This design was run with a modified .lib file in place of the original IHP SG13G2 PDK's. Gate delays, capacitances and power were changed (see the excerpt below), so these are not the results of the original IHP SG13G2. The PDK's .lef, .gds and wire RC files are unchanged.

File: src/rtl/ofdm_pkg.sv
// Shared definitions for the OFDM transmit scheduler: state and sample-source
// encodings plus default frame geometry.
package ofdm_pkg;

  localparam int DEF_N_SHORT = 160;
  localparam int DEF_N_LONG  = 160;
  localparam int DEF_N_FFT   = 64;
  localparam int DEF_N_CP    = 16;

  typedef enum logic [2:0] {
    ST_IDLE,
    ST_SHORT,
    ST_LONG,
    ST_WAIT_SYM,
    ST_DATA
  } state_t;

  typedef enum logic [1:0] {
    SRC_ZERO  = 2'd0,
    SRC_SHORT = 2'd1,
    SRC_LONG  = 2'd2,
    SRC_BANK  = 2'd3
  } src_t;

endpackage

File: src/rtl/ofdm_tx_scheduler_if.sv
// Control/status bundle between the frame scheduler (master) and the
// preamble ROMs, symbol banks and output mux it steers (slave).
interface ofdm_tx_scheduler_if;

  logic       en;
  logic       start;
  logic [7:0] num_symbols;
  logic [1:0] bank_full;
  logic       busy;
  logic       done;
  logic       sample_valid;
  logic [1:0] src_sel;
  logic [7:0] pre_addr;
  logic [5:0] sym_addr;
  logic       rd_bank;
  logic       bank_release;
  logic       underrun;

  modport master (
    input  en, start, num_symbols, bank_full,
    output busy, done, sample_valid, src_sel, pre_addr, sym_addr,
           rd_bank, bank_release, underrun
  );

  modport slave (
    output en, start, num_symbols, bank_full,
    input  busy, done, sample_valid, src_sel, pre_addr, sym_addr,
           rd_bank, bank_release, underrun
  );

endinterface

File: src/rtl/ofdm_tx_scheduler.sv
// Frame sequencer: short preamble, long preamble, then num_symbols CP+IFFT
// symbols read alternately from a ping-pong bank pair. All outputs registered.
module ofdm_tx_scheduler
  import ofdm_pkg::*;
#(
  parameter int N_SHORT = DEF_N_SHORT,
  parameter int N_LONG  = DEF_N_LONG,
  parameter int N_FFT   = DEF_N_FFT,
  parameter int N_CP    = DEF_N_CP
) (
  input  logic                clk,
  input  logic                reset,
  ofdm_tx_scheduler_if.master bus
);

  localparam int         N_SYM    = N_FFT + N_CP;
  localparam logic [5:0] CP_START = 6'(N_FFT - N_CP);

  state_t     state;
  state_t     state_n;
  logic [7:0] cnt;
  logic [7:0] remaining;
  logic       last;
  logic       step;

  // NOTE: every always_comb output gets a default before any branch so no
  // path leaves it unassigned, which would otherwise infer a latch.
  always_comb begin
    case (state)
      ST_SHORT: last = (cnt == 8'(N_SHORT - 1));
      ST_LONG:  last = (cnt == 8'(N_LONG - 1));
      ST_DATA:  last = (cnt == 8'(N_SYM - 1));
      default:  last = 1'b0;
    endcase

    state_n = state;
    step    = 1'b0;
    case (state)
      ST_IDLE:     if (bus.start) state_n = ST_SHORT;
      ST_SHORT:    if (last) state_n = ST_LONG; else step = 1'b1;
      ST_LONG: begin
        if (!last)                            step    = 1'b1;
        else if (remaining == 8'd0)           state_n = ST_IDLE;
        else if (bus.bank_full[bus.rd_bank])  state_n = ST_DATA;
        else                                  state_n = ST_WAIT_SYM;
      end
      ST_DATA: begin
        // rd_bank toggles on this edge, so the next symbol comes from the other bank
        if (!last)                            step    = 1'b1;
        else if (remaining == 8'd1)           state_n = ST_IDLE;
        else if (bus.bank_full[~bus.rd_bank]) state_n = ST_DATA;
        else                                  state_n = ST_WAIT_SYM;
      end
      ST_WAIT_SYM: if (bus.bank_full[bus.rd_bank]) state_n = ST_DATA;
      default:     state_n = ST_IDLE;
    endcase
  end

  // NOTE: sequential state uses non-blocking assignments so every register
  // samples pre-edge values regardless of statement order.
  always_ff @(posedge clk) begin
    if (reset) begin
      state            <= ST_IDLE;
      cnt              <= '0;
      remaining        <= '0;
      bus.busy         <= 1'b0;
      bus.done         <= 1'b0;
      bus.sample_valid <= 1'b0;
      bus.src_sel      <= SRC_ZERO;
      bus.pre_addr     <= '0;
      bus.sym_addr     <= '0;
      bus.rd_bank      <= 1'b0;
      bus.bank_release <= 1'b0;
      bus.underrun     <= 1'b0;
    end else if (!bus.en) begin
      bus.sample_valid <= 1'b0;
      bus.done         <= 1'b0;
      bus.bank_release <= 1'b0;
    end else begin
      state            <= state_n;
      bus.done         <= 1'b0;
      bus.bank_release <= 1'b0;
      if (step) begin
        cnt              <= cnt + 8'd1;
        bus.sample_valid <= 1'b1;
        if (state == ST_DATA) begin
          bus.sym_addr     <= (bus.sym_addr == 6'(N_FFT - 1)) ? 6'd0 : bus.sym_addr + 6'd1;
          bus.bank_release <= (cnt == 8'(N_SYM - 2));
        end else begin
          bus.pre_addr <= cnt + 8'd1;
        end
      end else begin
        cnt          <= '0;
        bus.pre_addr <= '0;
        bus.sym_addr <= '0;
        case (state_n)
          ST_SHORT: begin
            bus.src_sel      <= SRC_SHORT;
            bus.sample_valid <= 1'b1;
          end
          ST_LONG: begin
            bus.src_sel      <= SRC_LONG;
            bus.sample_valid <= 1'b1;
          end
          ST_DATA: begin
            bus.src_sel      <= SRC_BANK;
            bus.sample_valid <= 1'b1;
            bus.sym_addr     <= CP_START;
          end
          ST_WAIT_SYM: begin
            bus.src_sel      <= SRC_ZERO;
            bus.sample_valid <= 1'b0;
            bus.underrun     <= 1'b1;
          end
          default: begin
            bus.src_sel      <= SRC_ZERO;
            bus.sample_valid <= 1'b0;
            bus.busy         <= 1'b0;
            bus.done         <= (state != ST_IDLE);
          end
        endcase
      end
      if (state == ST_IDLE && bus.start) begin
        remaining    <= bus.num_symbols;
        bus.underrun <= 1'b0;
        bus.busy     <= 1'b1;
      end
      if (state == ST_DATA && last) begin
        bus.rd_bank <= ~bus.rd_bank;
        remaining   <= remaining - 8'd1;
      end
    end
  end

endmodule

File: src/flat_wrapper.sv
// flat-port wrapper written by rule: the top's interface ports become plain ports
module ofdm_tx_scheduler_flat import ofdm_pkg::*;
#(
  parameter int N_SHORT = DEF_N_SHORT,
  parameter int N_LONG  = DEF_N_LONG,
  parameter int N_FFT   = DEF_N_FFT,
  parameter int N_CP    = DEF_N_CP
)
  (clk, reset, bus_en, bus_start, bus_num_symbols, bus_bank_full, bus_busy, bus_done, bus_sample_valid, bus_src_sel, bus_pre_addr, bus_sym_addr, bus_rd_bank, bus_bank_release, bus_underrun);
  ofdm_tx_scheduler_if bus_i ();
  input  logic clk;
  input  logic reset;
  input wire logic [$bits(bus_i.en)-1:0] bus_en;
  input wire logic [$bits(bus_i.start)-1:0] bus_start;
  input wire logic [$bits(bus_i.num_symbols)-1:0] bus_num_symbols;
  input wire logic [$bits(bus_i.bank_full)-1:0] bus_bank_full;
  output wire logic [$bits(bus_i.busy)-1:0] bus_busy;
  output wire logic [$bits(bus_i.done)-1:0] bus_done;
  output wire logic [$bits(bus_i.sample_valid)-1:0] bus_sample_valid;
  output wire logic [$bits(bus_i.src_sel)-1:0] bus_src_sel;
  output wire logic [$bits(bus_i.pre_addr)-1:0] bus_pre_addr;
  output wire logic [$bits(bus_i.sym_addr)-1:0] bus_sym_addr;
  output wire logic [$bits(bus_i.rd_bank)-1:0] bus_rd_bank;
  output wire logic [$bits(bus_i.bank_release)-1:0] bus_bank_release;
  output wire logic [$bits(bus_i.underrun)-1:0] bus_underrun;
  assign bus_i.en = bus_en;
  assign bus_i.start = bus_start;
  assign bus_i.num_symbols = bus_num_symbols;
  assign bus_i.bank_full = bus_bank_full;
  assign bus_busy = bus_i.busy;
  assign bus_done = bus_i.done;
  assign bus_sample_valid = bus_i.sample_valid;
  assign bus_src_sel = bus_i.src_sel;
  assign bus_pre_addr = bus_i.pre_addr;
  assign bus_sym_addr = bus_i.sym_addr;
  assign bus_rd_bank = bus_i.rd_bank;
  assign bus_bank_release = bus_i.bank_release;
  assign bus_underrun = bus_i.underrun;
  ofdm_tx_scheduler #(.N_SHORT(N_SHORT), .N_LONG(N_LONG), .N_FFT(N_FFT), .N_CP(N_CP)) u_core (.clk(clk), .reset(reset), .bus(bus_i));
endmodule
File: config.mk
export PLATFORM = ihp-sg13g2
export DESIGN_NAME = ofdm_tx_scheduler_flat
export DESIGN_NICKNAME = d
export VERILOG_FILES = /design/src/rtl/ofdm_pkg.sv /design/src/rtl/ofdm_tx_scheduler_if.sv /design/src/rtl/ofdm_tx_scheduler.sv /design/src/flat_wrapper.sv
export SDC_FILE = /design/constraint.sdc
export NUM_CORES = 1
export LEC_CHECK = 0
export BUFFER_PORTS_ARGS = -buffer_cell sg13g2_buf_2
export CELL_PAD_IN_SITES_DETAIL_PLACEMENT = 1
export CELL_PAD_IN_SITES_GLOBAL_PLACEMENT = 1
export CORE_MARGIN = 30
export CORE_UTILIZATION = 49
export DETAILED_ROUTE_END_ITERATION = 8
export LIB_FILES = /design/modified/sg13g2_stdcell_typ_1p20V_25C.lib
export PLACE_DENSITY_LB_ADDON = 0.1
export SKIP_LAST_GASP = 1
export SLEW_MARGIN = 10
export SYNTH_ARGS = -nofsm -noshare
export SYNTH_HDL_FRONTEND = slang
export SYNTH_SLANG_ARGS = --single-unit
File: constraint.sdc
create_clock -name clk -period 4.2 [get_ports clk]
set_input_delay 0.84 -clock clk [delete_from_list [all_inputs] [get_ports clk]]
set_output_delay 0.84 -clock clk [all_outputs]
set_load 0.1 [all_outputs]
File: ihp-sg13g2_excerpts/config.mk
# From ihp-sg13g2/config.mk (excerpt)
# The design's config.mk overrides what is set with ?=.
export DONT_USE_CELLS += \
sg13g2_lgcp_1 \
sg13g2_sighold \
sg13g2_slgcp_1 \
sg13g2_dfrbp_2
export CORE_MARGIN ?= 17.5
export PLACE_DENSITY ?= 0.65
export MIN_ROUTING_LAYER    ?= Metal2
export MAX_ROUTING_LAYER    ?= Metal5
File: ihp-sg13g2_excerpts/tech.lef
# From ihp-sg13g2/lef/sg13g2_tech.lef (excerpt)
LAYER Metal1
  TYPE ROUTING ;
  DIRECTION HORIZONTAL ;
  PITCH 0.42 ;
  WIDTH 0.16 ;
END Metal1
LAYER Metal2
  TYPE ROUTING ;
  DIRECTION VERTICAL ;
  PITCH 0.48 ;
  WIDTH 0.20 ;
END Metal2
LAYER Metal3
  TYPE ROUTING ;
  DIRECTION HORIZONTAL ;
  PITCH 0.42 ;
  WIDTH 0.20 ;
END Metal3
LAYER Metal4
  TYPE ROUTING ;
  DIRECTION VERTICAL ;
  PITCH 0.48 ;
  WIDTH 0.20 ;
END Metal4
LAYER Metal5
  TYPE ROUTING ;
  DIRECTION HORIZONTAL ;
  PITCH 0.42 ;
  WIDTH 0.20 ;
END Metal5
# From ihp-sg13g2/lef/sg13g2_stdcell.lef (excerpt)
SITE CoreSite
  CLASS CORE ;
  SIZE 0.48 BY 3.78 ;
END CoreSite
File: ihp-sg13g2_excerpts/setRC.tcl
# From ihp-sg13g2/setRC.tcl (excerpt)
# kohm/um and pF/um, for estimates until the routed wires are extracted.
set_layer_rc -layer Metal2 -resistance 2.53519E-03 -capacitance 1.69121E-04
set_layer_rc -layer Metal3 -resistance 1.54329E-03 -capacitance 1.82832E-04
set_layer_rc -layer Metal4 -resistance 6.31424E-04 -capacitance 1.66454E-04
set_layer_rc -layer Metal5 -resistance 6.84051E-04 -capacitance 8.57431E-05
set_wire_rc -signal -resistance 2.07259E-03 -capacitance 1.73072E-04
set_wire_rc -clock -resistance 2.48603E-03 -capacitance 1.44812E-04
File: ihp-sg13g2_excerpts/modified/cells.lib
/* modified .lib (not the original values) */
/* Excerpt of the modified library that the flow read. Cells: for some kinds of gate, the type with
   the most instances after synthesis of the first run. It also covers part of the worst setup path
   after synthesis of the first run. Some of that path's arcs have their delay table, with only the
   index points near the path's slews and loads. Of an arc's conditions, only those that set its
   delay on the path are kept. Further tables are examples, with their first few index points only.
   Other cells, attributes and tables are omitted. */
/* /design/modified/sg13g2_stdcell_typ_1p20V_25C.lib (modified) */
library (sg13g2_stdcell_typ_1p20V_25C) {
  delay_model : table_lookup;
  capacitive_load_unit (1,pf);
  leakage_power_unit : "1pW";
  time_unit : "1ns";
  voltage_unit : "1V";
  nom_voltage : 1.2;
  power_lut_template (POWER_7x7ds1) {
    variable_1 : input_transition_time;
    variable_2 : total_output_net_capacitance;
  }
  lu_table_template (TIMING_DELAY_7x7ds1) {
    variable_1 : input_net_transition;
    variable_2 : total_output_net_capacitance;
  }
  power_lut_template (passive_POWER_7x1ds1) {
    variable_1 : input_transition_time;
  }
  cell (sg13g2_a21oi_1) {
    area : 9.072;
    cell_leakage_power : 53.8042;
    pin (Y) {
      direction : "output";
      function : "!((A1*A2)+B1)";
      internal_power () {
        related_pin : "B1";
        rise_power (POWER_7x7ds1) {
          index_1 ("0.0186, 0.0966");
          index_2 ("0.001, 0.0234");
          values ( \
            "0.00284417, 0.00341164", \
            "0.00276878, 0.00309601" \
          );
        }
      }
    }
    pin (A1) {
      direction : "input";
      capacitance : 0.00295364;
    }
    pin (A2) {
      direction : "input";
      capacitance : 0.0029885;
    }
    pin (B1) {
      direction : "input";
      capacitance : 0.00282072;
    }
  }
  cell (sg13g2_a221oi_1) {
    area : 14.5152;
    pin (Y) {
      direction : "output";
      function : "!((A1*A2)+(B1*B2)+C1)";
      timing () {
        related_pin : "A2";
        timing_sense : negative_unate;
        timing_type : combinational;
        when : "(A1 * B1 * !B2 * !C1)";
        cell_rise (TIMING_DELAY_7x7ds1) {
          index_1 ("0.0186, 0.0966, 0.174");
          index_2 ("0.001, 0.0234");
          values ( \
            "0.157766, 0.423311", \
            "0.198021, 0.465238", \
            "0.225368, 0.496385" \
          );
        }
      }
    }
    pin (A1) {
      direction : "input";
      capacitance : 0.00290722;
    }
    pin (A2) {
      direction : "input";
      capacitance : 0.00294242;
    }
    pin (B1) {
      direction : "input";
      capacitance : 0.00286604;
    }
    pin (B2) {
      direction : "input";
      capacitance : 0.00296018;
    }
    pin (C1) {
      direction : "input";
      capacitance : 0.00279878;
    }
  }
  cell (sg13g2_and2_1) {
    area : 9.072;
    cell_leakage_power : 114.216;
    pin (X) {
      direction : "output";
      function : "(A*B)";
      timing () {
        related_pin : "A";
        timing_sense : positive_unate;
        timing_type : combinational;
        cell_rise (TIMING_DELAY_7x7ds1) {
          index_1 ("0.0186, 0.0966, 0.174");
          index_2 ("0.001, 0.0234, 0.039");
          values ( \
            "0.0742532, 0.151292, 0.200239", \
            "0.110306, 0.188434, 0.237297", \
            "0.133964, 0.213018, 0.262134" \
          );
        }
      }
    }
    pin (A) {
      direction : "input";
      capacitance : 0.00251713;
    }
    pin (B) {
      direction : "input";
      capacitance : 0.00251076;
    }
  }
  cell (sg13g2_buf_1) {
    area : 7.2576;
    cell_leakage_power : 97.079;
    pin (X) {
      direction : "output";
      function : "A";
      timing () {
        related_pin : "A";
        timing_sense : positive_unate;
        timing_type : combinational;
        cell_rise (TIMING_DELAY_7x7ds1) {
          index_1 ("0.0186, 0.0966, 0.174");
          index_2 ("0.0234, 0.039");
          values ( \
            "0.101477, 0.139824", \
            "0.131321, 0.16973", \
            "0.150286, 0.188622" \
          );
        }
      }
    }
    pin (A) {
      direction : "input";
      capacitance : 0.00305558;
    }
  }
  cell (sg13g2_dfrbpq_1) {
    area : 48.9888;
    cell_leakage_power : 245.048;
    pin (Q) {
      direction : "output";
      function : "IQ";
      timing () {
        related_pin : "CLK";
        timing_sense : non_unate;
        timing_type : rising_edge;
        cell_rise (TIMING_DELAY_7x7ds1) {
          index_1 ("0.0186, 0.0966");
          index_2 ("0.001, 0.0234");
          values ( \
            "0.110982, 0.157305", \
            "0.137657, 0.184388" \
          );
        }
      }
    }
    pin (CLK) {
      direction : "input";
      capacitance : 0.00401604;
      internal_power () {
        rise_power (passive_POWER_7x1ds1) {
          index_1 ("0.0186, 0.0966, 0.174");
          values ( \
            "0.0124829, 0.0120464, 0.0120762" \
          );
        }
      }
    }
    pin (D) {
      direction : "input";
      capacitance : 0.00205845;
    }
    pin (RESET_B) {
      direction : "input";
      capacitance : 0.00737566;
    }
    ff (IQ,IQN) {
      clear : "RESET_B'";
      clocked_on : "CLK";
      next_state : "D";
    }
  }
  cell (sg13g2_inv_1) {
    area : 5.4432;
    cell_leakage_power : 30.8716;
    pin (Y) {
      direction : "output";
      function : "!(A)";
      timing () {
        related_pin : "A";
        timing_sense : negative_unate;
        timing_type : combinational;
        cell_rise (TIMING_DELAY_7x7ds1) {
          index_1 ("0.0186, 0.0966, 0.174");
          index_2 ("0.001, 0.0234");
          values ( \
            "0.0172743, 0.0713134", \
            "0.0334601, 0.106998", \
            "0.0415458, 0.135265" \
          );
        }
      }
    }
    pin (A) {
      direction : "input";
      capacitance : 0.00344094;
    }
  }
  cell (sg13g2_mux2_1) {
    area : 18.144;
    cell_leakage_power : 142.877;
    pin (X) {
      direction : "output";
      function : "(!S*A0)+(S*A1)";
      timing () {
        related_pin : "A0";
        timing_sense : positive_unate;
        timing_type : combinational;
        cell_rise (TIMING_DELAY_7x7ds1) {
          index_1 ("0.0186, 0.0966");
          index_2 ("0.001, 0.0234, 0.039");
          values ( \
            "0.0567666, 0.107509, 0.139404", \
            "0.0822841, 0.133266, 0.16523" \
          );
        }
      }
    }
    pin (A0) {
      direction : "input";
      capacitance : 0.00383716;
    }
    pin (A1) {
      direction : "input";
      capacitance : 0.00398076;
    }
    pin (S) {
      direction : "input";
      capacitance : 0.00696943;
    }
  }
  cell (sg13g2_nand2_1) {
    area : 7.2576;
    cell_leakage_power : 63.3716;
    pin (Y) {
      direction : "output";
      function : "!(A*B)";
    }
    pin (A) {
      direction : "input";
      capacitance : 0.0034054;
    }
    pin (B) {
      direction : "input";
      capacitance : 0.00351418;
    }
  }
  cell (sg13g2_nand4_1) {
    area : 10.8864;
    pin (Y) {
      direction : "output";
      function : "!(A*B*C*D)";
      timing () {
        related_pin : "A";
        timing_sense : negative_unate;
        timing_type : combinational;
        cell_fall (TIMING_DELAY_7x7ds1) {
          index_1 ("0.0966, 0.174");
          index_2 ("0.001, 0.0234, 0.039");
          values ( \
            "0.0799524, 0.258721, 0.376766", \
            "0.0976349, 0.290635, 0.409424" \
          );
        }
      }
    }
    pin (A) {
      direction : "input";
      capacitance : 0.00338782;
    }
    pin (B) {
      direction : "input";
      capacitance : 0.0035522;
    }
    pin (C) {
      direction : "input";
      capacitance : 0.0035743;
    }
    pin (D) {
      direction : "input";
      capacitance : 0.00353922;
    }
  }
  cell (sg13g2_nor2_1) {
    area : 7.2576;
    cell_leakage_power : 48.0956;
    pin (Y) {
      direction : "output";
      function : "!(A+B)";
      timing () {
        related_pin : "A";
        timing_sense : negative_unate;
        timing_type : combinational;
        cell_rise (TIMING_DELAY_7x7ds1) {
          index_1 ("0.0186, 0.0966, 0.174");
          index_2 ("0.001, 0.0234, 0.039");
          values ( \
            "0.0494985, 0.204042, 0.309981", \
            "0.0774205, 0.240767, 0.347063", \
            "0.0925922, 0.272811, 0.380463" \
          );
        }
      }
      internal_power () {
        related_pin : "B";
        rise_power (POWER_7x7ds1) {
          index_1 ("0.0186, 0.0966, 0.174");
          index_2 ("0.001, 0.0234, 0.039");
          values ( \
            "0.00266232, 0.00316028, 0.00316326", \
            "0.00256289, 0.00285839, 0.00290072", \
            "0.00274655, 0.00283202, 0.00285472" \
          );
        }
      }
    }
    pin (A) {
      direction : "input";
      capacitance : 0.00297987;
    }
    pin (B) {
      direction : "input";
      capacitance : 0.00286068;
    }
  }
  cell (sg13g2_o21ai_1) {
    area : 9.072;
    cell_leakage_power : 83.5824;
    pin (Y) {
      direction : "output";
      function : "!((A1+A2)*B1)";
      timing () {
        related_pin : "B1";
        timing_sense : negative_unate;
        timing_type : combinational;
        when : "(!A1 * A2)";
        cell_rise (TIMING_DELAY_7x7ds1) {
          index_1 ("0.0966, 0.174, 0.3294");
          index_2 ("0.001, 0.0234, 0.039, 0.0648");
          values ( \
            "0.0594905, 0.175235, 0.23881, 0.341805", \
            "0.0743896, 0.218305, 0.287089, 0.392404", \
            "0.0955059, 0.287475, 0.371199, 0.489271" \
          );
        }
        cell_fall (TIMING_DELAY_7x7ds1) {
          index_1 ("0.174, 0.3294, 0.6408");
          index_2 ("0.001, 0.0234, 0.039");
          values ( \
            "0.0742042, 0.236403, 0.319294", \
            "0.0910094, 0.29834, 0.395407", \
            "0.112684, 0.387673, 0.511086" \
          );
        }
      }
    }
    pin (A1) {
      direction : "input";
      capacitance : 0.00492246;
    }
    pin (A2) {
      direction : "input";
      capacitance : 0.00487728;
    }
    pin (B1) {
      direction : "input";
      capacitance : 0.00468606;
    }
  }
  cell (sg13g2_or2_1) {
    area : 9.072;
    cell_leakage_power : 59.7454;
    pin (X) {
      direction : "output";
      function : "(A+B)";
      timing () {
        related_pin : "A";
        timing_sense : positive_unate;
        timing_type : combinational;
        cell_rise (TIMING_DELAY_7x7ds1) {
          index_1 ("0.0186, 0.0966, 0.174");
          index_2 ("0.001, 0.0234, 0.039");
          values ( \
            "0.0614397, 0.133352, 0.180694", \
            "0.101948, 0.174431, 0.22183", \
            "0.128072, 0.201502, 0.248857" \
          );
        }
      }
    }
    pin (A) {
      direction : "input";
      capacitance : 0.00274031;
    }
    pin (B) {
      direction : "input";
      capacitance : 0.0025498;
    }
  }
  cell (sg13g2_tiehi) {
    area : 7.2576;
    cell_leakage_power : 45.8722;
    pin (L_HI) {
      direction : "output";
      function : "1";
    }
  }
  cell (sg13g2_xnor2_1) {
    area : 14.5152;
    cell_leakage_power : 163.604;
    pin (Y) {
      direction : "output";
      function : "!(A^B)";
      timing () {
        related_pin : "A";
        timing_sense : non_unate;
        timing_type : combinational;
        cell_rise (TIMING_DELAY_7x7ds1) {
          index_1 ("0.0186, 0.0966");
          index_2 ("0.001, 0.0234, 0.039");
          values ( \
            "0.041341, 0.141675, 0.210024", \
            "0.0622727, 0.166123, 0.234748" \
          );
        }
      }
    }
    pin (A) {
      direction : "input";
      capacitance : 0.00713967;
    }
    pin (B) {
      direction : "input";
      capacitance : 0.00646215;
    }
  }
}
Results with the modified .lib:
* After elaboration in Yosys (flattened, before gate mapping)
Index checks and enable logic that the tools add are counted.
Word-level totals: bits of input ports 14, ROM bits 0, bits in registers 41, word-level logic and storage cells 94, memories 0, memory bits (writable) 0, output and inout bits 22, latch bits 0
Cells by class: $mul 0, divide/modulo/power cells 0, multiplexer cells 35, reductions and logical operators 21, add/subtract/negate cells 3, $lt $le $gt $ge 2, bitwise operators 4, shifts and indexed selects 0, equality and inequality tests 17
Operators with widths (count):
- $mux 8 | 5
- $mux 3 | 9
- $mux 6 | 4
- $eq 8x7->1 const B | 2
- $pmux 3 s5 | 1
- $mux 1 | 14
- $eq 3x2->1 const B | 4
- $reduce_and 2->1 | 5
- $add 8x1->8 const B | 1
- $eq 8x1->1 const B | 1
- $eq 8x8->1 const B | 1
- $logic_not 8->1 | 1
- $reduce_or 4->1 | 2
- $sub 8x1->8 const B | 1
- $reduce_or 7->1 | 1
- $add 6x1->6 const B | 1
- $eq 3x1->1 const B | 2
- $eq 3x3->1 const B | 2
- $eq 6x6->1 const B | 1
- $ne 2x2->1 const B | 3
- $pmux 2 s3 | 1
- $reduce_and 3->1 | 2
- $reduce_or 3->1 | 2
- $lt 1x2->1 const B | 2
- other kinds (8) | 14

* Longest topological paths before layout
Gate-level depths: netlist of the first run.
word-level depth 12, mapped depth 9, mapped depth without buffers 6

* Least setup slack after synthesis of the first run
Ideal clock, no wire load.
path kind input-to-reg, start point input bus_en, end point register u_core.remaining[0], setup slack 2323 ps, setup time 113 ps, stages on the path 5, arrival time 1763 ps, required time 4087 ps, path buffers 1, path through buf_1 > nand4_1 > o21ai_1 > o21ai_1 > a221oi_1
On the way: word-level cells in the longest chain between the ends 1
RTL lines:
- start: declaration | line flat_wrapper.sv:13 | input wire logic [$bits(bus_i.en)-1:0] bus_en;
- $reduce_and 2->1 (no line)
- end signal: assignment | line ofdm_tx_scheduler.sv:124 | remaining <= bus.num_symbols;
- end signal: assignment | line ofdm_tx_scheduler.sv:130 | remaining <= remaining - 8'd1;
- end: declaration | line ofdm_tx_scheduler.sv:22 | logic [7:0] remaining;
No other way between the ends. A chain may end at the register's enable or synchronous reset.

* Worst setup path in the final report of the first run
start point register u_core.cnt[2], end point register u_core.cnt[1]
On the way: word-level cells in the longest chain between the ends 5, elaborated cells between the ends (all ways) 6, classes of those cells 2 x eq/ne; 4 x mux
RTL lines:
- start: declaration | line ofdm_tx_scheduler.sv:21 | logic [7:0] cnt;
- start signal: assignment | line ofdm_tx_scheduler.sv:84 | cnt <= cnt + 8'd1;
- $eq 8x8->1 / $eq 8x7->1 (equally long branches) | line ofdm_tx_scheduler.sv:30, ofdm_tx_scheduler.sv:31, ofdm_tx_scheduler.sv:32
- $pmux 1 s2 (*) | line ofdm_tx_scheduler.sv:29 | case (state)
- $mux 1 (*) | line ofdm_tx_scheduler.sv:40, ofdm_tx_scheduler.sv:42, ofdm_tx_scheduler.sv:49
- $mux 1 (*)
- $mux 8 (*) | line ofdm_tx_scheduler.sv:83 | if (step) begin
Mark *: on every way between the ends. The rest lies on a longest branch, timed or not.

* Use of the excerpt's cells after synthesis of the first run
Cells by type:
- nor2_1 | count 48, total area 348.4 um2
- dfrbpq_1 | count 41, total area 2008.5 um2
- a21oi_1 | count 28, total area 254.0 um2
- o21ai_1 | count 22, total area 199.6 um2
- nand2_1 | count 18, total area 130.6 um2
- buf_1 | count 16, total area 116.1 um2
- inv_1 | count 10, total area 54.4 um2
- mux2_1 | count 9, total area 163.3 um2
- and2_1 | count 9, total area 81.6 um2
- nand4_1 | count 7, total area 76.2 um2
- xnor2_1 | count 6, total area 87.1 um2
- a221oi_1 | count 3, total area 43.5 um2
- or2_1 | count 2, total area 18.1 um2
- tiehi | count 1, total area 7.3 um2
- types not in the excerpt (14) | count 81, total area 874.2 um2
- total | count 301, total area 4463.0 um2

* Worst setup path after synthesis of the first run, arc by arc
Ideal clock, no wire load.
Start of the path: path kind input-to-reg, input arrival 0.8400 ns
Arcs:
- buf_1 | pins A -> X, edges rise -> rise, slew at the input 0.0000 ns, fanout 10, load capacitance 0.0357 pF, arc delay 0.1246 ns, output arrival 0.9646 ns
- nand4_1 | pins A -> Y, edges rise -> fall, slew at the input 0.1348 ns, fanout 4, load capacitance 0.0142 pF, arc delay 0.1982 ns, output arrival 1.1628 ns
- o21ai_1 | pins B1 -> Y, edges fall -> rise, slew at the input 0.1906 ns, fanout 9, load capacitance 0.0334 pF, arc delay 0.2708 ns, output arrival 1.4335 ns
- o21ai_1 | pins B1 -> Y, edges rise -> fall, slew at the input 0.4248 ns, fanout 1, load capacitance 0.0029 pF, arc delay 0.1169 ns, output arrival 1.5505 ns
- a221oi_1 | pins A2 -> Y, edges fall -> rise, slew at the input 0.1032 ns, fanout 1, load capacitance 0.0020 pF, arc delay 0.2128 ns, output arrival 1.7633 ns
At the end point: arrival time 1.7633 ns, required time 4.0867 ns, setup slack 2.3234 ns

Results with the modified .lib:
==> results of run 1 <==
through the flow:
stage	hold WS (ns)	setup slack [ns]	instances
finish	0.272	2.06	394
global route	0.295	1.92	394
CTS	0.272	2.10	394
detailed placement	0.260	2.07	378
global placement	0.256	2.12	378
floorplan	0.243	2.32	341
metal layers:
| layer | GRT usage | vias up |
|---|---|---|
| Metal1 | - | 1232 |
| Metal2 | 0.163 | 1106 |
| Metal3 | 0.0822 | 39 |
| Metal4 | 0 | 0 |
| Metal5 | 0 | - |
registers in the layout, indices dropped and copies added (netlist names):
| name | cells |
|---|---|
| u_core.remaining | 8 |
| u_core.bus.pre_addr | 8 |
| u_core.bus.done | 1 |
| u_core.bus.bank_release | 1 |
| u_core.bus.sample_valid | 1 |
| u_core.bus.busy | 1 |
| u_core.bus.src_sel | 2 |
| u_core.bus.underrun | 1 |
| u_core.cnt | 8 |
| u_core.bus.rd_bank | 1 |
| u_core.state | 3 |
| u_core.bus.sym_addr | 6 |
logic make-up after synthesis:
family / Yosys count / synth area share
DFF: 41 / 0.450
muxes: 10 / 0.0411
buffers and inverters: 27 / 0.0415
and+or+nand+nor: 147 / 0.292
AOI/OAI and AO/OA: 65 / 0.141
other: 1 / 0.00163
xor gates and xnor gates: 10 / 0.0325
synth_stat cells (7+ instances only):
master    count
a21oi_1      28
a22oi_1      10
and2_1        9
buf_1        16
dfrbpq_1     41
inv_1        10
mux2_1        9
nand2_1      18
nand4_1       7
nor2_1       48
nor2b_1      10
nor3_1       24
o21ai_1      22
final cells by class:
class                           instances  area [µm²]  share of cell area
Clock buffer                           16         194              0.0368
Inverter                               10        54.4              0.0103
Sequential cell                        41        2010               0.381
Timing Repair Buffer                   54         455              0.0864
Multi-Input combinational cell        232        2260               0.429
Tie cell                               41         298              0.0564
worst max-delay path, delay by kind of cell (launching register included):
kind / cells / cell delay, ns
DFF: 1 / 0.19
buffers and inverters: 4 / 0.79
AOI/OAI and AO/OA: 3 / 0.58
and+or+nand+nor: 3 / 0.49
power by group through the flow:
stage	logic [mW]	registers, mW	clock network (mW)
2_1_floorplan	0.0719	0.645	0
3_3_place_gp	0.122	0.627	0
3_5_place_dp	0.125	0.628	0
4_1_cts	0.126	0.619	0.307
5_1_grt	0.137	0.620	0.325
6_report	0.126	0.620	0.302
worst paths after layout:
| check | to | slack (ns) |
|---|---|---|
| setup reg to reg | u_core.cnt[1]$_SDFFE_PP0P_ | 2.06 |
| hold reg to reg | u_core.bus.src_sel[1]$_SDFFE_PP0P_ | 0.27 |
| setup / recovery | u_core.cnt[1]$_SDFFE_PP0P_ | 2.06 |
| hold / removal | u_core.bus.src_sel[1]$_SDFFE_PP0P_ | 0.27 |
==> out/metrics.cfg, run 1 <==
[power]
p_int_mw=0.837
seq_power_share=0.591
p_sw_mw=0.211
power.density_mw_per_mm2=199
combPwrFrac=0.121
switching_share=0.202
power.leakage_nw=156
p_clk_frac=0.288
vdd_drop_max_mv=1.79
finalPower_mw=1.05

[placed_design]
place_area_mm2=0.00508
io_buffers=35
place_hpwl_um=8170
place.gp.congestion=0.486

[worst_hold_path]
worstHoldPathCells=2
min_from=u_core.bus.src_sel[1]$_SDFFE_PP0P_
min_path_type=flip-flop to flip-flop

[timing]
drv_fanout=0
finalMaxSlewViolations=0
setup_violations=0
worst_pin_slew_ns=0.638
finalHoldViolCount=0
max_freq_ghz=0.468
tns_ns=0
period_needed_ns=2.14
period_share=0.509
slew_headroom=0.746
rsz0062_at_grt=false
fin_skew_ns=0.00460

[setup_path]
critical_path.slowest_cell=a22oi_1
cp-start-kind=flip-flop
crit_path_frequent_cell=buf_1
critPathCaptureType=flip-flop
reg2regPathDepth=10
cp.required_ns=4.33
crit_start=u_core.cnt[2]$_SDFFE_PP0P_
crit_arrival_ns=2.27
max_stage_delay_ns=0.27
path_max_fanout=8
crit_chain=and4_1 -> buf_1 -> nand3b_1 -> a22oi_1 -> buf_1 -> buf_1 -> buf_1 -> o21ai_1 -> a22oi_1 -> nor2_1
r2r-start=u_core.cnt[2]$_SDFFE_PP0P_
crit_type=flip-flop to flip-flop

[job]
maxCapViolCount=0

[cts]
cts_root_buffer=buf_4
cts-htree-levels=3
clkTransAtPathRegs_ns=0.05
clk_latency_ns=0.22
cts.path.max_buffers=2
cts_resized=0
postCtsSetupBuffers=0
ctsHoldBuffers=0
cts_tree=built
clock_sinks=41
numCtsBuffers=9

[floorplanning]
die_h_um=155
tap_cells=0
core_area_mm2=0.00898
dieArea_mm2=0.0242
start_util=0.497
io_pins=36
die_x_um=155
rows=25

[cells_and_area]
num_antenna_cells=0
final_area_mm2=0.00527
nets=403
final_common_cell=nor2_1
final_cell_mix=48 x nor2_1, 42 x buf_2, 41 x dfrbpq_1, 41 x tiehi, 28 x a21oi_1
fill_cells=648
utilization=0.587
area_growth_pct=18.1
drive_above_1_share=0.132

[routing]
wirelength_um=10300
drc=0
vias=2377
drtIter0Drc=152
wl_metal2_um=5930
firstDrtPassIters=4
post_drt_via_cell_ratio=6.03
top_layer=Metal4
routed-wl-metal3_um=4100
metal4WireLength_um=242
drt-wirelength-per-cell_um=26.1
drtAntennaViolNets=0

[logic_synthesis]
yosysUniqueCellTypes=28
ys_seq_elements=41
synth_area_leader_cell=dfrbpq_1
ys_warn_count=1
synth_top_flop_cell=dfrbpq_1
netlist_area_mm2=0.00446
ys_seq_area_frac=0.450
synth_top_area_share=0.450
synth_cells=301
ys_top_cells_by_area=dfrbpq_1 45%, nor2_1 7.8%, a21oi_1 5.7%
syn_area_per_cell_um2=14.8

[run_status]
status=complete, no violations

[grt]
antenna_found_initial=0
groute.usage.overall=0.0589
overflow=0
grt_pass1_vias=2479
grt_max_degree=9
grt_pass1_wl_um=16100

Note: power is estimated with default switching activity, not from simulation.
==> inputs of run 2 (changes only) <==
--- a/config.mk
+++ b/config.mk
@@ -5,11 +5,12 @@
 export SDC_FILE = /design/constraint.sdc
 export NUM_CORES = 1
 export LEC_CHECK = 0
+export ABC_AREA = 1
 export BUFFER_PORTS_ARGS = -buffer_cell sg13g2_buf_2
 export CELL_PAD_IN_SITES_DETAIL_PLACEMENT = 1
 export CELL_PAD_IN_SITES_GLOBAL_PLACEMENT = 1
 export CORE_MARGIN = 30
-export CORE_UTILIZATION = 49
+export CORE_UTILIZATION = 40
 export DETAILED_ROUTE_END_ITERATION = 8
 export LIB_FILES = /design/modified/sg13g2_stdcell_typ_1p20V_25C.lib
 export PLACE_DENSITY_LB_ADDON = 0.1
==> constraint.sdc (replaced) <==
create_clock -name clk -period 1.77 [get_ports clk]
set_input_delay 0.354 -clock clk [delete_from_list [all_inputs] [get_ports clk]]
set_output_delay 0.354 -clock clk [all_outputs]
set_load 0.1 [all_outputs]
Results with the modified .lib:
==> out/metrics.cfg, run 2 <==
[logic_synthesis]
synth_top_area_share=0.451
post-synth-top-count-cell=inv_1
ys_top_cells_by_count=68 x inv_1, 61 x nand2_1, 47 x o21ai_1, 41 x dfrbpq_1, 26 x nand3_1
syn_area_per_cell_um2=13.2
synth_area_leader_cell=dfrbpq_1
synth_cells=338
ys_seq_elements=41
yosysUniqueCellTypes=27
ys_top_cells_by_area=dfrbpq_1 45%, nand2_1 10%, o21ai_1 9.6%
ys_warn_count=1
synth_top_flop_cell=dfrbpq_1
ys_seq_area_frac=0.451
netlist_area_mm2=0.00445

[cts]
cts_root_buffer=buf_4
cts.path.max_buffers=2
clk_latency_ns=0.22
ctsHoldBuffers=0
postCtsSetupBuffers=0
cts_tree=built
cts-htree-levels=3
clock_sinks=41
cts_resized=0
numCtsBuffers=9
clkTransAtPathRegs_ns=0.05

[timing]
worst_pin_slew_ns=0.241
rsz0062_at_grt=false
tns_ns=0
finalHoldViolCount=0
fin_skew_ns=0.00510
drv_fanout=0
slew_headroom=0.904
setup_violations=0
period_needed_ns=1.56
finalMaxSlewViolations=0
period_share=0.884
max_freq_ghz=0.639

[worst_hold_path]
min_from=u_core.bus.src_sel[0]$_SDFFE_PP0P_
holdPathEnd=u_core.bus.src_sel[0]$_SDFFE_PP0P_
worstHoldPathCells=2
min_path_type=flip-flop to flip-flop

[placed_design]
io_buffers=35
place_area_mm2=0.00508
place_hpwl_um=7270
place.gp.congestion=0.485

[setup_path]
reg2regPathDepth=13
crit_type=flip-flop to flip-flop
cp.required_ns=1.89
cp-start-kind=flip-flop
r2r-start=u_core.state[0]$_SDFFE_PP0P_
crit_arrival_ns=1.68
critPathCaptureType=flip-flop
r2r_slack_ns=0.21
r2r-end=u_core.bus.pre_addr[4]$_SDFFE_PP0P_
path_max_fanout=7

[floorplanning]
io_pins=36
dieArea_mm2=0.0274
start_util=0.415
die_h_um=165
tap_cells=0
die_x_um=165
core_area_mm2=0.0107
rows=27

[grt]
groute.usage.overall=0.0457
grt_pass1_vias=2362
grt_max_degree=9
grt_pass1_wl_um=13900
overflow=0
antenna_found_initial=0

[run_status]
status=complete, no violations

[cells_and_area]
final_common_cell=inv_1
num_antenna_cells=0
nets=444
drive_above_1_share=0.172
final_area_mm2=0.00527
final_cell_mix=68 x inv_1, 61 x nand2_1, 47 x o21ai_1
area_growth_pct=18.6
reg_top3=u_core.bus.pre_addr x8, u_core.cnt x8, u_core.remaining x8

[power]
vdd_drop_max_mv=11.0
power.density_mw_per_mm2=495
power.leakage_nw=237

[routing]
wirelength_um=8740
drc=0
drtIter0Drc=76
firstDrtPassIters=4
drt-wirelength-per-cell_um=20.1
vias=2223
drtAntennaViolNets=0
post_drt_via_cell_ratio=5.11

[job]
maxCapViolCount=0

-- run 2: cell types whose count changed in the layout (fill, tap and decap cells not counted), moves of 10 or more --
cell     before  now
nand2_1      18   61
nor2_1       48   13
inv_1        10   68
nor2b_1      10    0
nand3_1       5   26
o21ai_1      22   47
nor3_1       24    4
-- run 2: final cells by class --
cell class              count  area (µm²)
repair buffers             48         415
flip-flops and latches     41        2010
clock buffers              16         194
fillers                   831        5450
multi-input cells         216        1940
tie cells                  41         298
inverters                  73         417
-- run 2: routing by layer --
metal | wire [µm] | part of all wire | vias to the layer above | GRT usage
Metal3 | 3810 | 0.44 | 16 | 0.0729
Metal4 | 67 | 0.0077 | 0 | 0
Metal1 | - | - | 1242 | -
Metal2 | 4860 | 0.56 | 965 | 0.115
Metal5 | 0 | 0 | - | 0
-- run 2: worst max-delay path by stage --
stage / startpoint / cells after the start / to / slack, ns
global route: u_core.state[0]$_SDFFE_PP0P_ / 13 / u_core.bus.pre_addr[2]$_SDFFE_PP0P_ / 0.04
finish: u_core.state[0]$_SDFFE_PP0P_ / 13 / u_core.bus.pre_addr[4]$_SDFFE_PP0P_ / 0.21
global placement: u_core.cnt[0]$_SDFFE_PP0P_ / 12 / u_core.remaining[2]$_SDFFE_PP0P_ / 0.25
CTS: u_core.state[0]$_SDFFE_PP0P_ / 13 / u_core.bus.pre_addr[4]$_SDFFE_PP0P_ / 0.20
detailed placement: u_core.state[0]$_SDFFE_PP0P_ / 13 / u_core.bus.pre_addr[4]$_SDFFE_PP0P_ / 0.22
floorplan: u_core.cnt[0]$_SDFFE_PP0P_ / 12 / u_core.remaining[2]$_SDFFE_PP0P_ / 0.50
-- run 2: power breakdown --
part           switching (mW)  internal, mW  total (mW)
Sequential             0.0318          1.49        1.52
Combinational           0.258         0.122       0.380
Clock                   0.281         0.432       0.713
-- run 2: worst max-delay path, cell delays in order, from the launching register on --
cell and delay [ns]:
dfrbpq_1 0.19, inv_1 0.06, nand3_1 0.11, nand2_1 0.09, nand2_1 0.07, nand2_2 0.07
nor2b_2 0.22, inv_1 0.09, nand2_1 0.06, nand2_1 0.07, inv_2 0.06, buf_1 0.15
o21ai_1 0.11, a21oi_1 0.12
-- run 2: stage by stage --
stage | std cells | util | setup WS, ns | power [mW] | hold WS, ns
after floorplan | 378 | - | 0.500 | 1.82 | 0.281
after global placement | 419 | 0.474 | 0.250 | 1.92 | 0.239
after detailed placement | 419 | 0.474 | 0.221 | 1.92 | 0.242
after CTS | 435 | 0.492 | 0.195 | 2.63 | 0.252
after global routing | 435 | 0.492 | 0.0404 | 2.71 | 0.262
final | 435 | 0.492 | 0.205 | 2.61 | 0.250
-- run 2: logic make-up after synthesis --
logic type / after synthesis / synth area share
and+or+nand+nor: 137 / 0.263
DFF: 41 / 0.451
xor gates and xnor gates: 7 / 0.0228
other: 1 / 0.00163
AOI/OAI and AO/OA: 72 / 0.151
buffers and inverters: 80 / 0.111
==> inputs of run 3 (changes only) <==
--- a/config.mk
+++ b/config.mk
@@ -9,9 +9,11 @@
 export BUFFER_PORTS_ARGS = -buffer_cell sg13g2_buf_2
 export CELL_PAD_IN_SITES_DETAIL_PLACEMENT = 1
 export CELL_PAD_IN_SITES_GLOBAL_PLACEMENT = 1
+export CORE_ASPECT_RATIO = 1.75
 export CORE_MARGIN = 30
 export CORE_UTILIZATION = 40
 export DETAILED_ROUTE_END_ITERATION = 8
+export GPL_TIMING_DRIVEN = 0
 export LIB_FILES = /design/modified/sg13g2_stdcell_typ_1p20V_25C.lib
 export PLACE_DENSITY_LB_ADDON = 0.1
 export SKIP_LAST_GASP = 1
Results with the modified .lib:
==> out/metrics.cfg, run 3 (synthesized netlist as in run 2, its figures left out) <==
[power]
power.density_mw_per_mm2=493
p_clk_frac=0.270
p_int_mw=2.05
power.leakage_nw=239
vdd_drop_max_mv=4.46
seq_power_share=0.578
finalPower_mw=2.63
p_sw_mw=0.580
combPwrFrac=0.151
switching_share=0.221

[worst_hold_path]
min_path_type=flip-flop to flip-flop

[floorplanning]
core_area_mm2=0.0108
die_x_um=140
die_h_um=200
io_pins=36
tap_cells=0
rows=36
dieArea_mm2=0.0279
start_util=0.413

[cells_and_area]
num_antenna_cells=0
final_common_cell=inv_1
final_cell_mix=68 x inv_1, 61 x nand2_1, 47 x o21ai_1
nets=448
drive_above_1_share=0.175
area_growth_pct=19.7
utilization=0.494
reg_top3=u_core.bus.pre_addr x8, u_core.cnt x8, u_core.remaining x8

[timing]
max_freq_ghz=0.622
slew_headroom=0.900
rsz0062_at_grt=false
period_share=0.908
period_needed_ns=1.61
finalHoldViolCount=0
drv_fanout=0
whs_ns=0.250
worst_pin_slew_ns=0.251
finalMaxSlewViolations=0
setup_violations=0
fin_skew_ns=0.00438
setup_slack_ns=0.163
tns_ns=0

[grt]
grt_max_degree=9
overflow=0
groute.usage.overall=0.0498
grt_pass1_wl_um=15200
grt_pass1_vias=2343
antenna_found_initial=0

[setup_path]
r2r-start=u_core.cnt[0]$_SDFFE_PP0P_
max_stage_delay_ns=0.17
critPathCapture=u_core.remaining[2]$_SDFFE_PP0P_
crit_arrival_ns=1.75
critPathCaptureType=flip-flop
crit_path_frequent_cell=nand2_2
cp-start-kind=flip-flop
cp.required_ns=1.91
r2r-end=u_core.remaining[2]$_SDFFE_PP0P_
crit_chain=nand2_2 -> nor2_2 -> inv_2 -> nor2_2 -> nand2_2 -> nor2b_2 -> buf_1 -> nand2_2 -> nand2_2 -> buf_2 -> inv_8 -> o21ai_1 -> a21o_1 -> inv_1
crit_start=u_core.cnt[0]$_SDFFE_PP0P_
path_max_fanout=8
reg2regPathDepth=14
r2r_slack_ns=0.16
crit_type=flip-flop to flip-flop
critical_path.slowest_cell=dfrbpq_1

[routing]
drc=0
firstDrtPassIters=4
drtIter0Drc=97
post_drt_via_cell_ratio=5.15
drtAntennaViolNets=0
vias=2262
drt-wirelength-per-cell_um=22.3
wirelength_um=9780

[placed_design]
dp_slack_ns=0.0662
place_hpwl_um=8190
place.gp.congestion=0.509
io_buffers=35

[cts]
cts-htree-levels=3
clk_latency_ns=0.22
clkTransAtPathRegs_ns=0.04
cts_root_buffer=buf_4
numCtsBuffers=9
clock_sinks=41
cts_tree=built
cts.path.max_buffers=2

[run_status]
status=complete, no violations

[job]
maxCapViolCount=0

==> run 3: changes by cell type in the layout (fill, tap and decap cells not counted), sizes merged <==
cell and change:
buf +4
==> run 3: worst min path at each step <==
stage,slack (ns),cells after the start,end,startpoint
6_report,0.25,2,u_core.bus.src_sel[0]$_SDFFE_PP0P_,u_core.bus.src_sel[0]$_SDFFE_PP0P_
5_1_grt,0.27,2,u_core.bus.src_sel[0]$_SDFFE_PP0P_,u_core.bus.src_sel[0]$_SDFFE_PP0P_
4_1_cts,0.25,2,u_core.bus.src_sel[0]$_SDFFE_PP0P_,u_core.bus.src_sel[0]$_SDFFE_PP0P_
3_5_place_dp,0.24,2,u_core.bus.src_sel[0]$_SDFFE_PP0P_,u_core.bus.src_sel[0]$_SDFFE_PP0P_
3_3_place_gp,0.24,2,u_core.bus.src_sel[1]$_SDFFE_PP0P_,u_core.bus.src_sel[1]$_SDFFE_PP0P_
2_1_floorplan,0.28,3,u_core.remaining[3]$_SDFFE_PP0P_,u_core.remaining[3]$_SDFFE_PP0P_
==> run 3: through the flow <==
stage | cell area [µm²] | cells
after CTS | 5310 | 437
final | 5330 | 439
after detailed placement | 5110 | 421
after global placement | 5060 | 413
after global routing | 5330 | 439
after floorplan | 4740 | 378
==> run 3: layout make-up <==
| cell class | instances | area, µm² |
|---|---|---|
| Clock buffer | 16 | 194 |
| Fill cell | 839 | 5450 |
| Timing Repair Buffer | 45 | 394 |
| Sequential cell | 41 | 2010 |
| Tie cell | 41 | 298 |
| Buffer | 7 | 74.4 |
| Inverter | 73 | 417 |
| Multi-Input combinational cell | 216 | 1940 |
==> run 3: power by group through the flow <==
stage               Clock [mW]  Sequential, mW  Combinational (mW)
finish                   0.710            1.52               0.397
global route             0.760            1.52               0.430
CTS                      0.729            1.52               0.398
detailed placement           0            1.54               0.397
global placement             0            1.54               0.385
floorplan                    0            1.62               0.199
==> run 3: timing repair <==
item	CTS	global route
hold buffers	0	0
setup buffers	0	2
endpoints found under the setup margin	0	4
gates resized for setup	0	2
==> run 3: metal layers <==
metal / GRT usage / wire, µm
Metal2: 0.148 / 6160
Metal3: 0.0620 / 3460
Metal4: 0 / 166
Metal5: 0 / 0
==> run 3: critical path: cells and delay by family, from the launching register on <==
kind / cells / cell delay [ns]
and+or+nand+nor: 7 / 0.67
buffers and inverters: 5 / 0.42
DFF: 1 / 0.17
AOI/OAI and AO/OA: 2 / 0.26
